--- src/rtl/bcd_pkg.sv ---
// rtl/bcd_pkg.sv - shared types and helpers for the BCD-to-binary converter
package bcd_pkg;

   localparam int DIGIT_W = 4;

   typedef enum logic [1:0] {
      IDLE  = 2'd0,
      SHIFT = 2'd1,
      DONE  = 2'd2
   } state_t;

   function automatic logic digit_valid(input logic [3:0] d);
      return (d <= 4'd9);
   endfunction

endpackage

--- src/rtl/bcd_rdd_step.sv ---
// rtl/bcd_rdd_step.sv - one reverse double-dabble step: shift right, then -3 on digits >= 8
module bcd_rdd_step
   import bcd_pkg::*;
#(
   parameter int DIGITS = 3
) (
   input  logic [DIGIT_W*DIGITS-1:0] bcd_in,
   output logic [DIGIT_W*DIGITS-1:0] bcd_out,
   output logic                      bit_out
);

   logic [DIGIT_W*DIGITS-1:0] shifted;

   assign shifted = bcd_in >> 1;
   assign bit_out = bcd_in[0];

   for (genvar i = 0; i < DIGITS; i++) begin : g_digit
      logic [DIGIT_W-1:0] d;
      assign d = shifted[i*DIGIT_W +: DIGIT_W];
      assign bcd_out[i*DIGIT_W +: DIGIT_W] = (d >= 4'd8) ? (d - 4'd3) : d;
   end

endmodule

--- src/rtl/bcd_to_bin_seq.sv ---
// rtl/bcd_to_bin_seq.sv - iterative packed-BCD to binary converter, one step per clock
// Optional input digit checking enabled by BCD_TO_BIN_ERR_CHECK_EN.
module bcd_to_bin_seq
   import bcd_pkg::*;
#(
   parameter int DIGITS = 3,
   parameter int BIN_W  = 10
) (
   input  logic                      clk,
   input  logic                      rst,
   input  logic                      in_valid,
   output logic                      in_ready,
   input  logic [DIGIT_W*DIGITS-1:0] bcd_in,
   output logic                      out_valid,
   input  logic                      out_ready,
   output logic [BIN_W-1:0]          bin_out,
   output logic                      err
);

   localparam int CNT_W = $clog2(BIN_W + 1);

   state_t                    state;
   logic [CNT_W-1:0]          count;
   logic [DIGIT_W*DIGITS-1:0] bcd_r;
   logic [DIGIT_W*DIGITS-1:0] bcd_next;
   logic [BIN_W-1:0]          bin_r;
   logic [BIN_W-1:0]          bin_next;
   logic                      shift_bit;

   bcd_rdd_step #(.DIGITS(DIGITS)) u_step (
      .bcd_in  (bcd_r),
      .bcd_out (bcd_next),
      .bit_out (shift_bit)
   );

   assign bin_next = {shift_bit, bin_r[BIN_W-1:1]};

`ifdef BCD_TO_BIN_ERR_CHECK_EN
   logic in_bad;
   logic err_flag;

   always_comb begin
      in_bad = 1'b0;
      for (int i = 0; i < DIGITS; i++) begin
         if (!digit_valid(bcd_in[i*DIGIT_W +: DIGIT_W])) in_bad = 1'b1;
      end
   end
`else
   assign err = 1'b0;
`endif

   always_ff @(posedge clk) begin
      if (rst) begin
         state     <= IDLE;
         in_ready  <= 1'b1;
         out_valid <= 1'b0;
         bin_out   <= '0;
         count     <= '0;
         bcd_r     <= '0;
         bin_r     <= '0;
`ifdef BCD_TO_BIN_ERR_CHECK_EN
         err_flag  <= 1'b0;
         err       <= 1'b0;
`endif
      end else begin
         case (state)
            IDLE: begin
               if (in_valid) begin
                  bcd_r    <= bcd_in;
                  bin_r    <= '0;
                  count    <= '0;
                  in_ready <= 1'b0;
                  state    <= SHIFT;
`ifdef BCD_TO_BIN_ERR_CHECK_EN
                  err_flag <= in_bad;
`endif
               end
            end
            SHIFT: begin
               bcd_r <= bcd_next;
               bin_r <= bin_next;
               count <= count + CNT_W'(1);
               // Last step: publish the result directly from the step outputs
               if (count == CNT_W'(BIN_W - 1)) begin
                  state     <= DONE;
                  out_valid <= 1'b1;
`ifdef BCD_TO_BIN_ERR_CHECK_EN
                  bin_out   <= err_flag ? '0 : bin_next;
                  err       <= err_flag;
`else
                  bin_out   <= bin_next;
`endif
               end
            end
            DONE: begin
               if (out_ready) begin
                  state     <= IDLE;
                  out_valid <= 1'b0;
                  in_ready  <= 1'b1;
`ifdef BCD_TO_BIN_ERR_CHECK_EN
                  err       <= 1'b0;
                  err_flag  <= 1'b0;
`endif
               end
            end
            default: state <= IDLE;
         endcase
      end
   end

endmodule
--- config.mk ---
export PLATFORM = asap7
export DESIGN_NAME = bcd_to_bin_seq
export DESIGN_NICKNAME = d
export VERILOG_FILES = /design/src/rtl/bcd_pkg.sv /design/src/rtl/bcd_rdd_step.sv /design/src/rtl/bcd_to_bin_seq.sv
export SDC_FILE = /design/constraint.sdc
export NUM_CORES = 1
export LEC_CHECK = 0
export BUFFER_PORTS_ARGS = -buffer_cell BUFx3_ASAP7_75t_R
export CAP_MARGIN = 40
export CORE_ASPECT_RATIO = 1.4
export CORE_MARGIN = 1.5
export CORE_UTILIZATION = 55
export CORNER = BC
export CTS_BUF_LIST = BUFx8_ASAP7_75t_R
export DETAILED_ROUTE_END_ITERATION = 7
export GPL_TIMING_DRIVEN = 0
export PLACE_DENSITY = 0.78
export RECOVER_POWER = 50
export SYNTH_ARGS = -nofsm -noshare
export SYNTH_HDL_FRONTEND = slang
export SYNTH_HIERARCHICAL = 1
export SYNTH_MINIMUM_KEEP_SIZE = 0
export SYNTH_SLANG_ARGS = --single-unit
export TNS_END_PERCENT = 20
--- constraint.sdc ---
# times in ps, capacitances in fF
create_clock -name clk -period 210 [get_ports clk]
set_input_delay 10.5 -clock clk [delete_from_list [all_inputs] [get_ports clk]]
set_output_delay 10.5 -clock clk [all_outputs]
set_load 0.5 [all_outputs]
======== Yosys cells after proc, flatten, opt, wreduce, memory -nomap -nowiden ========
Index checks and enable logic that the tools add are counted.
storage, ports and cells
  register bits ........................... 40
  word-level logic and storage cells ...... 48
cells by class
  add/sub/neg operators ................... 4
  order comparisons ....................... 3
  equal/unequal tests ..................... 6
  multiplexer cells ....................... 19
  reductions and logical operators ........ 9
operators with widths
  kind                   number
  $pmux W12 S2           1
  $pmux W10 S2           1
  $mux W4                4
  $mux W12               1
  $mux W10               1
  $reduce_and A3 Y1      3
  $ge A4 B4 Y1 const B   2
  $pmux W4 S2            1
  $sub A4 B2 Y4 const B  2
  $mux W2                3
  $ne A2 B2 Y1 const B   3
  $pmux W2 S3            1
  $reduce_bool A2 Y1     3
  $add A4 B1 Y4 const B  1
  $eq A4 B4 Y1 const B   1
  $ge A3 B4 Y1 const B   1
  $mux W1                4
  $pmux W1 S2            2
  $reduce_and A2 Y1      2
  $sub A3 B2 Y4 const B  1
  $eq A2 B1 Y1 const B   1
  $eq A2 B2 Y1 const B   1
  $logic_not A2 Y1       1

======== Depth between registers and ports, before layout ========
Gate-level depths: netlist (run 1).
  word-level depth ........................ 3
  mapped depth ............................ 7
  depth with buffers taken out ............ 7

======== Modules after synthesis ========
The synthesis (run 1) kept the hierarchy.
by module, submodules not included
  module          instances  cells an instance  area each (um2)  sequential area each (um2)
  bcd_to_bin_seq  1          212                25.821           11.372
  bcd_rdd_step    1          22                 2.245            0.000

======== Worst setup path after synthesis (run 1) ========
Ideal clock, no wire load.
  path type ............................... register to register
  start point ............................. reg state[0]
  end point ............................... reg bin_out[0]
  library setup time ...................... 15.2 ps
  data arrival time ....................... 153.3 ps
  slack ................................... 41.5 ps
  cell stages (with the launch flop) ...... 6
  path buffers ............................ 1
  clock period less this slack ............ 168.5 ps
  path through ............................ DFFHQNx1 -> OR2x6 -> OR4x2 -> BUFx6f -> NAND2x1 -> OA211x2
between the ends
  word-level cells in the longest chain between the ends .. 2
ends and longest elaborated chain
  element                             line                  RTL
  start, declared                     bcd_to_bin_seq.sv:22  state_t state;
  start signal, assigned              bcd_to_bin_seq.sv:54  state <= IDLE;
  start signal, assigned              bcd_to_bin_seq.sv:73  state <= SHIFT;
  start signal, assigned              bcd_to_bin_seq.sv:85  state <= DONE;
  $eq A2 B1 Y1                        bcd_to_bin_seq.sv:66  case (state)
  $reduce_and A2 Y1 (no source line)  --
  end signal, assigned                bcd_to_bin_seq.sv:91  bin_out <= bin_next;
  end, declared                       bcd_to_bin_seq.sv:16  output logic [BIN_W-1:0] bin_out,
Every way passes these cells.
A chain may end at the register's enable or synchronous reset.

======== Worst setup path after layout (run 1) ========
  start point ............................. reg state[1]
  end point ............................... reg bin_out[5]
Same word-level chain as after synthesis.

==> impl_metrics.ini, run 1 <==
[place]
dp_slack_ps = 27.50
dp_hpwl_um = 368.4
gp_congestion = 0.5341
postPlaceCellArea_um2 = 32.09
io_buffers = 26

[yosys]
ys_async_sr_fraction = 0
syn_area_per_cell_um2 = 0.1199
synthSimpleGateAreaFrac = 0.1761
synth_cell_types = 26
synth_compound_area_frac = 0.2556
syn_inst = 234
synthesis.nets = 250
synth_top_area_cell = DFFHQNx1
synth_common_cells = DFFHQNx1, INVx1, OA21x2
synth_comb_area_leader = compound AO/OA/AOI/OAI gates
syn_area_um2 = 28.07
yosys-top-cells-area = DFFHQNx1, OA21x2, AO21x1
yosysSeqAreaShare = 0.4052
synth_top_area_share = 0.4052
ys.flop_type = DFFHQNx1
ys.warnings.count = 33
ys_ff_latch = 39
synthAdderAreaFrac = 0
synth_xor_area_frac = 0.03532
yosysMostFrequentCell = DFFHQNx1

[worst_setup_path]
r2r-start = state[1]
crit_path_end_kind = register
cp-startpoint = state[1]
timing_worst_setup_path_type = register to register
crit_fanout = 10
worstPathArrival_ps = 211
cp-start-kind = register
worstPathRequired_ps = 239

[finish]
diodes = 0
finalNetCount = 286
areaGrowthSynthToFinish_pct = 17.82
fin_area_um2 = 33.07
layout-drive-gt1-share = 0.4170
fill_cells = 285

[timing]
grt_setup_unrepaired = no
fin_crit_ps = 182.0
finClkSkew_ps = 1.678
slew_violations = 0
fmax_mhz = 5496
finalHoldViolCount = 0
fin_ws_ps = 28.05
slew_headroom = 0.8587
setup_viol = 0
tns_ps = 0
whs_ps = 0.6339
worst_slew_pin_slew_ps = 45.22
fin_crit_sh = 0.8664

[power_and_ir_drop]
power_density_nw_per_um2 = 18370
p_seq_frac = 0.490
internal_power_w = 0.0004618
combPwrFrac = 0.168
p_sw_frac = 0.2398
vdd_drop_max_mv = 4.427
p_switching_w = 0.0001457
p_clk_frac = 0.341
leakagePower_nw = 21.15

[hold_path]
min-delay-start = rst
hold_path_class = input port to register

[clock_tree]
clock_path_buffers = 2
clk_latency_ps = 36
htreeDepth = 2
cts-root-buf = BUFx8
cts_tree = done
numCtsBuffers = 5
clk_pin_slew_ps = 12
clock-sinks = 39
postCtsSetupBuffers = 0

[grt]
overflow = 0
grt_max_degree = 12
grt.total_usage = 0.06193
grt_pass1_vias = 1937
grt_pass1_wl_um = 835

[outcome]
run_status = finished clean

[floorplanning]
start_util = 0.5781
core_area_um2 = 48.55
fp.dieH_um = 11.45
fp.dieW_um = 9.037
row_count = 30
ios = 29
die_area_um2 = 103.5

[detailed_routing]
avgViaCountPerCell = 6.012
wire_per_inst_um = 1.498
drtAntennaViolNets = 0
drc = 0
routed-via-count = 1990
wirelength_um = 496
firstDrtPassIters = 2
drtIter0Drc = 30

[flow_run]
cap_violations = 0
-- worst max-delay path, cell delays in order, from the launching register on --
cell,delay (ps)
DFFHQNx1,35
BUFx2,25
INVx1,20
OR4x1,39
BUFx6f,22
NAND2x1,9
OA211x2,20
-- power by group through the flow --
stage	logic, W	registers (W)	clock network, W
floorplan	0.0000848	0.000306	0
CTS	0.000103	0.000298	0.000208
global route	0.000107	0.000298	0.000218
detailed placement	0.000101	0.000306	0
global placement	0.000101	0.000306	0
finish	0.000102	0.000298	0.000207
-- registers in the layout, indices dropped and copies added, names as in the netlist --
| name | flops |
|---|---|
| bcd_r | 12 |
| bin_out | 10 |
| bin_r | 9 |
| count | 4 |
| state | 2 |
| in_ready | 1 |
| out_valid | 1 |
-- layout by cell type, fill, tap and decap left out --
cell type / netlist / routed
BUFx2: 18 / 35
XNOR2x2: 2 / 2
XNOR2x1: 2 / 2
OAI21x1: 1 / 1
BUFx3: 1 / 14
OR2x6: 1 / 1
BUFx8: 0 / 5
INVx1: 38 / 41
AOI21x1: 1 / 1
AO32x1: 9 / 9
AO21x2: 2 / 2
INVx2: 3 / 3
OA211x2: 11 / 11
AO21x1: 20 / 20
BUFx6f: 1 / 1
DFFHQNx1: 39 / 39
OA21x2: 26 / 26
XOR2x2: 2 / 2
AND2x2: 11 / 11
NAND2x1: 16 / 16
TIELOx1: 2 / 2
OR3x1: 2 / 2
OR4x1: 1 / 2
NOR2x1: 5 / 5
AND3x1: 18 / 18
-- final timing paths --
check	end	slack, ps	depth (start not counted)
hold reg to reg	count[3]	48	1
hold / removal	out_valid	0.6	3
setup / recovery	bin_out[5]	28	6
setup reg to reg	bin_out[5]	28	6
-- through the flow --
step             util  total power [W]  std cells
6_report       0.6811        0.0006075        331
5_1_grt        0.6811        0.0006229        331
4_1_cts        0.6865        0.0006088        331
3_5_place_dp   0.6610        0.0004077        320
3_3_place_gp   0.6610        0.0004074        320
2_1_floorplan       -        0.0003906        234
-- per-layer routing --
metal  vias up  track usage  routed length (µm)
M1         827            -                   -
M2        1055       0.1245                 183
M3          85       0.1327                 260
M4          23      0.01914                  34
M5           0      0.02300                  18
M6           0            0                   0
M7           -            0                   0
-- timing repair --
action                                 CTS  global route
resized for setup                        0             0
hold buffers                             3             0
endpoints found under the hold margin    3             0
-- area by class of cell --
| class | instances | area (µm²) | area share |
|---|---|---|---|
| clock inverters | 3 | 0.1458 | 0.004409 |
| multi-input cells | 131 | 13.09 | 0.3959 |
| clock buffers | 5 | 0.8748 | 0.02646 |
| plain buffers | 21 | 1.604 | 0.04850 |
| inverters | 41 | 1.823 | 0.05511 |
| well taps | 60 | 1.750 | 0.05291 |
| repair buffers | 29 | 2.318 | 0.07011 |
| tie cells | 2 | 0.08748 | 0.002646 |
| flip-flops and latches | 39 | 11.37 | 0.3439 |
-- cells by family (layout without fill, tap and decap cells) --
kind of cell	Yosys count	count (layout)
buf+inv	62	99
flops	39	39
simple gates	55	55
xor+xnor	6	6
other cells	2	2
compound gates	70	70
No activity file was read; power rests on OpenSTA's default activity.
==> run 2: changes to the inputs <==
--- a/config.mk
+++ b/config.mk
@@ -14,7 +14,7 @@
 export CTS_BUF_LIST = BUFx8_ASAP7_75t_R
 export DETAILED_ROUTE_END_ITERATION = 7
 export GPL_TIMING_DRIVEN = 0
-export PLACE_DENSITY = 0.78
+export PLACE_DENSITY = 0.85
 export RECOVER_POWER = 50
 export SYNTH_ARGS = -nofsm -noshare
 export SYNTH_HDL_FRONTEND = slang
==> impl_metrics.ini, run 2 (synthesis results as in run 1) <==
[worst_setup_path]
cp-start-kind = register
timing_worst_setup_path_type = register to register
slowest_delay_ps = 39
cp_slowest_cell = OR4x1
rrSetupSlack_ps = 31
worstPathRequired_ps = 239
crit_fanout = 10
worstPathArrival_ps = 208
path_cells = BUFx2 > INVx1 > OR4x1 > BUFx6f > NAND2x1 > OA211x2
r2r-start = state[1]
crit_path_end_kind = register
reg2reg_depth = 6
r2r_end = bin_out[5]

[clock_tree]
clock_path_buffers = 2
clk_latency_ps = 36
postCtsSetupBuffers = 0
htreeDepth = 2
clk_pin_slew_ps = 12
cts_tree = done
numCtsBuffers = 5
cts-root-buf = BUFx8
clock-sinks = 39

[timing]
fmax_mhz = 5583
fin_crit_ps = 179.1
slew_violations = 0
setup_viol = 0
tns_ps = 0
finClkSkew_ps = 1.837
grt_setup_unrepaired = no
slew_headroom = 0.8684
finalHoldViolCount = 0
worst_slew_pin_slew_ps = 42.12
fin_crit_sh = 0.8530

[power_and_ir_drop]
combPwrFrac = 0.162
leakagePower_nw = 21.32
internal_power_w = 0.0004831
vdd_drop_max_mv = 5.548
power_density_nw_per_um2 = 19030
p_switching_w = 0.0001493
p_clk_frac = 0.367
p_seq_frac = 0.471
power.total_w = 0.0006323
p_sw_frac = 0.2361

[grt]
grt.total_usage = 0.06151
grt_pass1_vias = 2003
overflow = 0
grt_pass1_wl_um = 845
grt_max_degree = 13

[floorplanning]
die_area_um2 = 103.5
fp.dieH_um = 11.45
row_count = 30
start_util = 0.5781
ios = 29
core_area_um2 = 48.55
fp.dieW_um = 9.037

[finish]
layout-drive-gt1-share = 0.4244
finalNetCount = 286
fill_cells = 286
final_cell_mix = INVx1, DFFHQNx1, BUFx2, OA21x2, AO21x1
reg_top3 = bcd_r (12), bin_out (10), bin_r (9)
largest_reg_flops = 12
fin_area_um2 = 33.23
regMostFlops = bcd_r
diodes = 0
areaGrowthSynthToFinish_pct = 18.39

[flow_run]
cap_violations = 0

[place]
io_buffers = 26
dp_hpwl_um = 362.1
gp_congestion = 0.5080
postPlaceCellArea_um2 = 32.09

[detailed_routing]
wirelength_um = 494
drtAntennaViolNets = 0
avgViaCountPerCell = 5.991
wl_m4_um = 41
wire_per_inst_um = 1.492
firstDrtPassIters = 5
drc = 0
wl_m3_um = 256
drtIter0Drc = 38
routed-via-count = 1983
wl_m2_um = 179

[hold_path]
min-delay-start = rst
min_delay_path_depth = 3
hold_path_class = input port to register
whs_endpoint = out_valid

[outcome]
run_status = finished clean
-- run 2: cell count changes in the layout (fill, tap and decap cells not counted) --
cell,previous run,this run
BUFx8,5,6
INVx3,0,1
INVx1,41,39
-- run 2: worst max-delay path by stage --
stage / start / to / slack (ps)
5_1_grt: state[1] / bin_out[1] / 23
2_1_floorplan: state[0] / bin_out[0] / 41
4_1_cts: state[0] / bcd_r[3] / 37
3_3_place_gp: state[0] / bcd_r[10] / 32
6_report: state[1] / bin_out[5] / 31
3_5_place_dp: state[0] / bcd_r[11] / 32
-- run 2: routing by layer --
| metal | global-route usage | share of wire | vias up |
|---|---|---|---|
| M7 | 0 | 0 | - |
| M6 | 0 | 0 | 0 |
| M5 | 0.02181 | 0.034 | 0 |
| M4 | 0.02606 | 0.083 | 17 |
| M3 | 0.1280 | 0.52 | 88 |
| M2 | 0.1230 | 0.36 | 1050 |
| M1 | - | - | 828 |
-- run 2: cell type report --
class	count	area [µm²]	share of cell area
buffer	21	1.604	0.04827
timing repair buffer	29	2.318	0.06977
multi-input combinational	131	13.09	0.3940
clock inverter	2	0.1312	0.003949
tie	2	0.08748	0.002633
sequential	39	11.37	0.3423
tap	60	1.750	0.05265
inverter	41	1.823	0.05485
clock buffer	6	1.050	0.03159
-- run 2: metrics by stage --
step,utilization,worst slack [ps],hold slack [ps],std cells
6_report,0.6844,30.87,0.8652,331
5_1_grt,0.6844,23.45,0.5712,331
4_1_cts,0.6898,37.11,0.5796,331
3_5_place_dp,0.6610,31.51,26.12,320
3_3_place_gp,0.6610,31.87,26.20,320
2_1_floorplan,-,41.46,18.29,234
-- run 2: worst max-delay path: cells and delay by family (launching register included) --
kind	cells	cell delay, ps
buffers and inverters	3	67
and+or+nand+nor	2	47
DFF	1	35
AOI/OAI and AO/OA	1	20
-- run 2: timing repair --
action,4_1_cts,5_1_grt
hold endpoints to repair,3,0
hold buffers,3,0
endpoints found under the setup margin,0,0
resized for setup,0,0
-- run 2: power by group through the flow --
| stage | Sequential [W] | Combinational [W] | Clock (W) |
|---|---|---|---|
| 2_1_floorplan | 0.000306 | 0.0000848 | 0 |
| 3_3_place_gp | 0.000306 | 0.000101 | 0 |
| 3_5_place_dp | 0.000306 | 0.000101 | 0 |
| 4_1_cts | 0.000298 | 0.000103 | 0.000235 |
| 5_1_grt | 0.000298 | 0.000107 | 0.000242 |
| 6_report | 0.000298 | 0.000102 | 0.000232 |
==> run 3: changes to the inputs <==
--- a/config.mk
+++ b/config.mk
@@ -7,14 +7,16 @@
 export LEC_CHECK = 0
 export BUFFER_PORTS_ARGS = -buffer_cell BUFx3_ASAP7_75t_R
 export CAP_MARGIN = 40
+export CELL_PAD_IN_SITES_DETAIL_PLACEMENT = 1
+export CELL_PAD_IN_SITES_GLOBAL_PLACEMENT = 1
 export CORE_ASPECT_RATIO = 1.4
 export CORE_MARGIN = 1.5
-export CORE_UTILIZATION = 55
+export CORE_UTILIZATION = 46
 export CORNER = BC
 export CTS_BUF_LIST = BUFx8_ASAP7_75t_R
 export DETAILED_ROUTE_END_ITERATION = 7
 export GPL_TIMING_DRIVEN = 0
-export PLACE_DENSITY = 0.85
+export PLACE_DENSITY = 0.9
 export RECOVER_POWER = 50
 export SYNTH_ARGS = -nofsm -noshare
 export SYNTH_HDL_FRONTEND = slang
==> impl_metrics.ini, run 3 (synthesis results as in run 1) <==
[clock_tree]
htreeDepth = 2
cts-root-buf = BUFx8
numCtsBuffers = 5
postCtsSetupBuffers = 0
clock_path_buffers = 2
hold_buffers = 5
clock-sinks = 39
clk_pin_slew_ps = 14
ctsResizeCount = 0
clk_latency_ps = 37
cts_tree = done

[finish]
areaGrowthSynthToFinish_pct = 20.05
regMostFlops = bcd_r
diodes = 0
largest_reg_flops = 12
finalNetCount = 291
layout-drive-gt1-share = 0.4348
layout_commonest_cell = BUFx2
final_cell_mix = BUFx2, INVx1, DFFHQNx1, OA21x2, AO21x1
reg_top3 = bcd_r (12), bin_out (10), bin_r (9)
fill_cells = 438

[worst_setup_path]
timing_worst_setup_path_type = register to register
rrSetupSlack_ps = 28
r2r-start = state[1]
cp-start-kind = register
reg2reg_depth = 6
crit_fanout = 10
r2r_end = bin_out[7]
worstPathArrival_ps = 211
crit_path_end_kind = register
worstPathRequired_ps = 240

[grt]
overflow = 0
grt_pass1_vias = 2013
grt_max_degree = 14
grt.total_usage = 0.05949
grt_pass1_wl_um = 897

[timing]
finalHoldViolCount = 0
fin_crit_ps = 181.7
fin_ws_ps = 28.26
tns_ps = 0
slew_headroom = 0.8646
worst_slew_pin_slew_ps = 43.33
fmax_mhz = 5503
slew_violations = 0
setup_viol = 0
finClkSkew_ps = 2.275
fin_crit_sh = 0.8654
grt_setup_unrepaired = no

[power_and_ir_drop]
leakagePower_nw = 21.47
power_density_nw_per_um2 = 18560
vdd_drop_max_mv = 4.061

[place]
gp_congestion = 0.5327
io_buffers = 26
dp_slack_ps = 28.57
dp_hpwl_um = 393.3

[flow_run]
cap_violations = 0

[floorplanning]
row_count = 33
fp.dieH_um = 12.24
ios = 29
die_area_um2 = 117.5
core_area_um2 = 58.70
start_util = 0.4782
fp.dieW_um = 9.601

[detailed_routing]
wire_per_inst_um = 1.602
avgViaCountPerCell = 5.944
drc = 0
drtAntennaViolNets = 0
drtIter0Drc = 37
wirelength_um = 548
firstDrtPassIters = 4
routed-via-count = 2033

[hold_path]
whs_endpoint = bcd_r[1]
min-delay-start = bcd_in[1]
hold_path_class = input port to register
min_delay_path_depth = 3

[outcome]
run_status = finished clean
==> run 3: area by class of cell <==
class,instances,area (µm²),share of cell area
clock inverter,3,0.2333,0.006923
buffer,21,1.604,0.04760
timing repair buffer,34,2.683,0.07962
multi-input combinational,131,13.09,0.3886
sequential,39,11.37,0.3375
clock buffer,5,0.8748,0.02596
tap,66,1.925,0.05712
inverter,41,1.823,0.05409
tie,2,0.08748,0.002596
==> run 3: how the worst max path moves through the flow <==
| stage | startpoint | end | slack, ps | cells past startpoint |
|---|---|---|---|---|
| 4_1_cts | state[0] | bcd_r[11] | 34 | 5 |
| 3_3_place_gp | state[0] | bcd_r[9] | 30 | 5 |
| 5_1_grt | state[1] | bin_out[7] | 21 | 6 |
| 2_1_floorplan | state[0] | bin_out[0] | 41 | 5 |
| 3_5_place_dp | state[0] | bcd_r[9] | 29 | 5 |
| 6_report | state[1] | bin_out[7] | 28 | 6 |
==> run 3: power by group <==
part           switching (W)  internal (W)  total (W)
registers         0.00000457      0.000293   0.000298
clock network       0.000108      0.000115   0.000223
logic              0.0000466     0.0000582   0.000105
==> run 3: metal layers <==
| layer | wire (µm) | GRT usage | part of all wire | up-vias |
|---|---|---|---|---|
| M2 | 195 | 0.1075 | 0.36 | 1091 |
| M3 | 288 | 0.1331 | 0.53 | 83 |
| M7 | 0 | 0 | 0 | - |
| M5 | 19 | 0.02083 | 0.035 | 0 |
| M4 | 44 | 0.02562 | 0.080 | 22 |
| M6 | 0 | 0 | 0 | 0 |
| M1 | - | - | - | 837 |
==> run 3: per-stage QoR <==
step	instance area, µm²	total power (W)	hold slack, ps	instances	utilization
global route	33.69	0.0006420	0.3821	342	0.5740
finish	33.69	0.0006254	0.1709	342	0.5740
detailed placement	32.27	0.0004081	26.12	326	0.5497
floorplan	28.07	0.0003906	18.29	234	-
global placement	32.27	0.0004073	26.01	326	0.5497
CTS	33.74	0.0006278	0.5813	339	0.5748
==> run 3: critical path: stages, from the launching register on <==
cell	delay [ps]
DFFHQNx1	35
BUFx2	25
INVx1	20
OR4x1	39
BUFx6f	22
NAND2x1	9
OA211x2	20
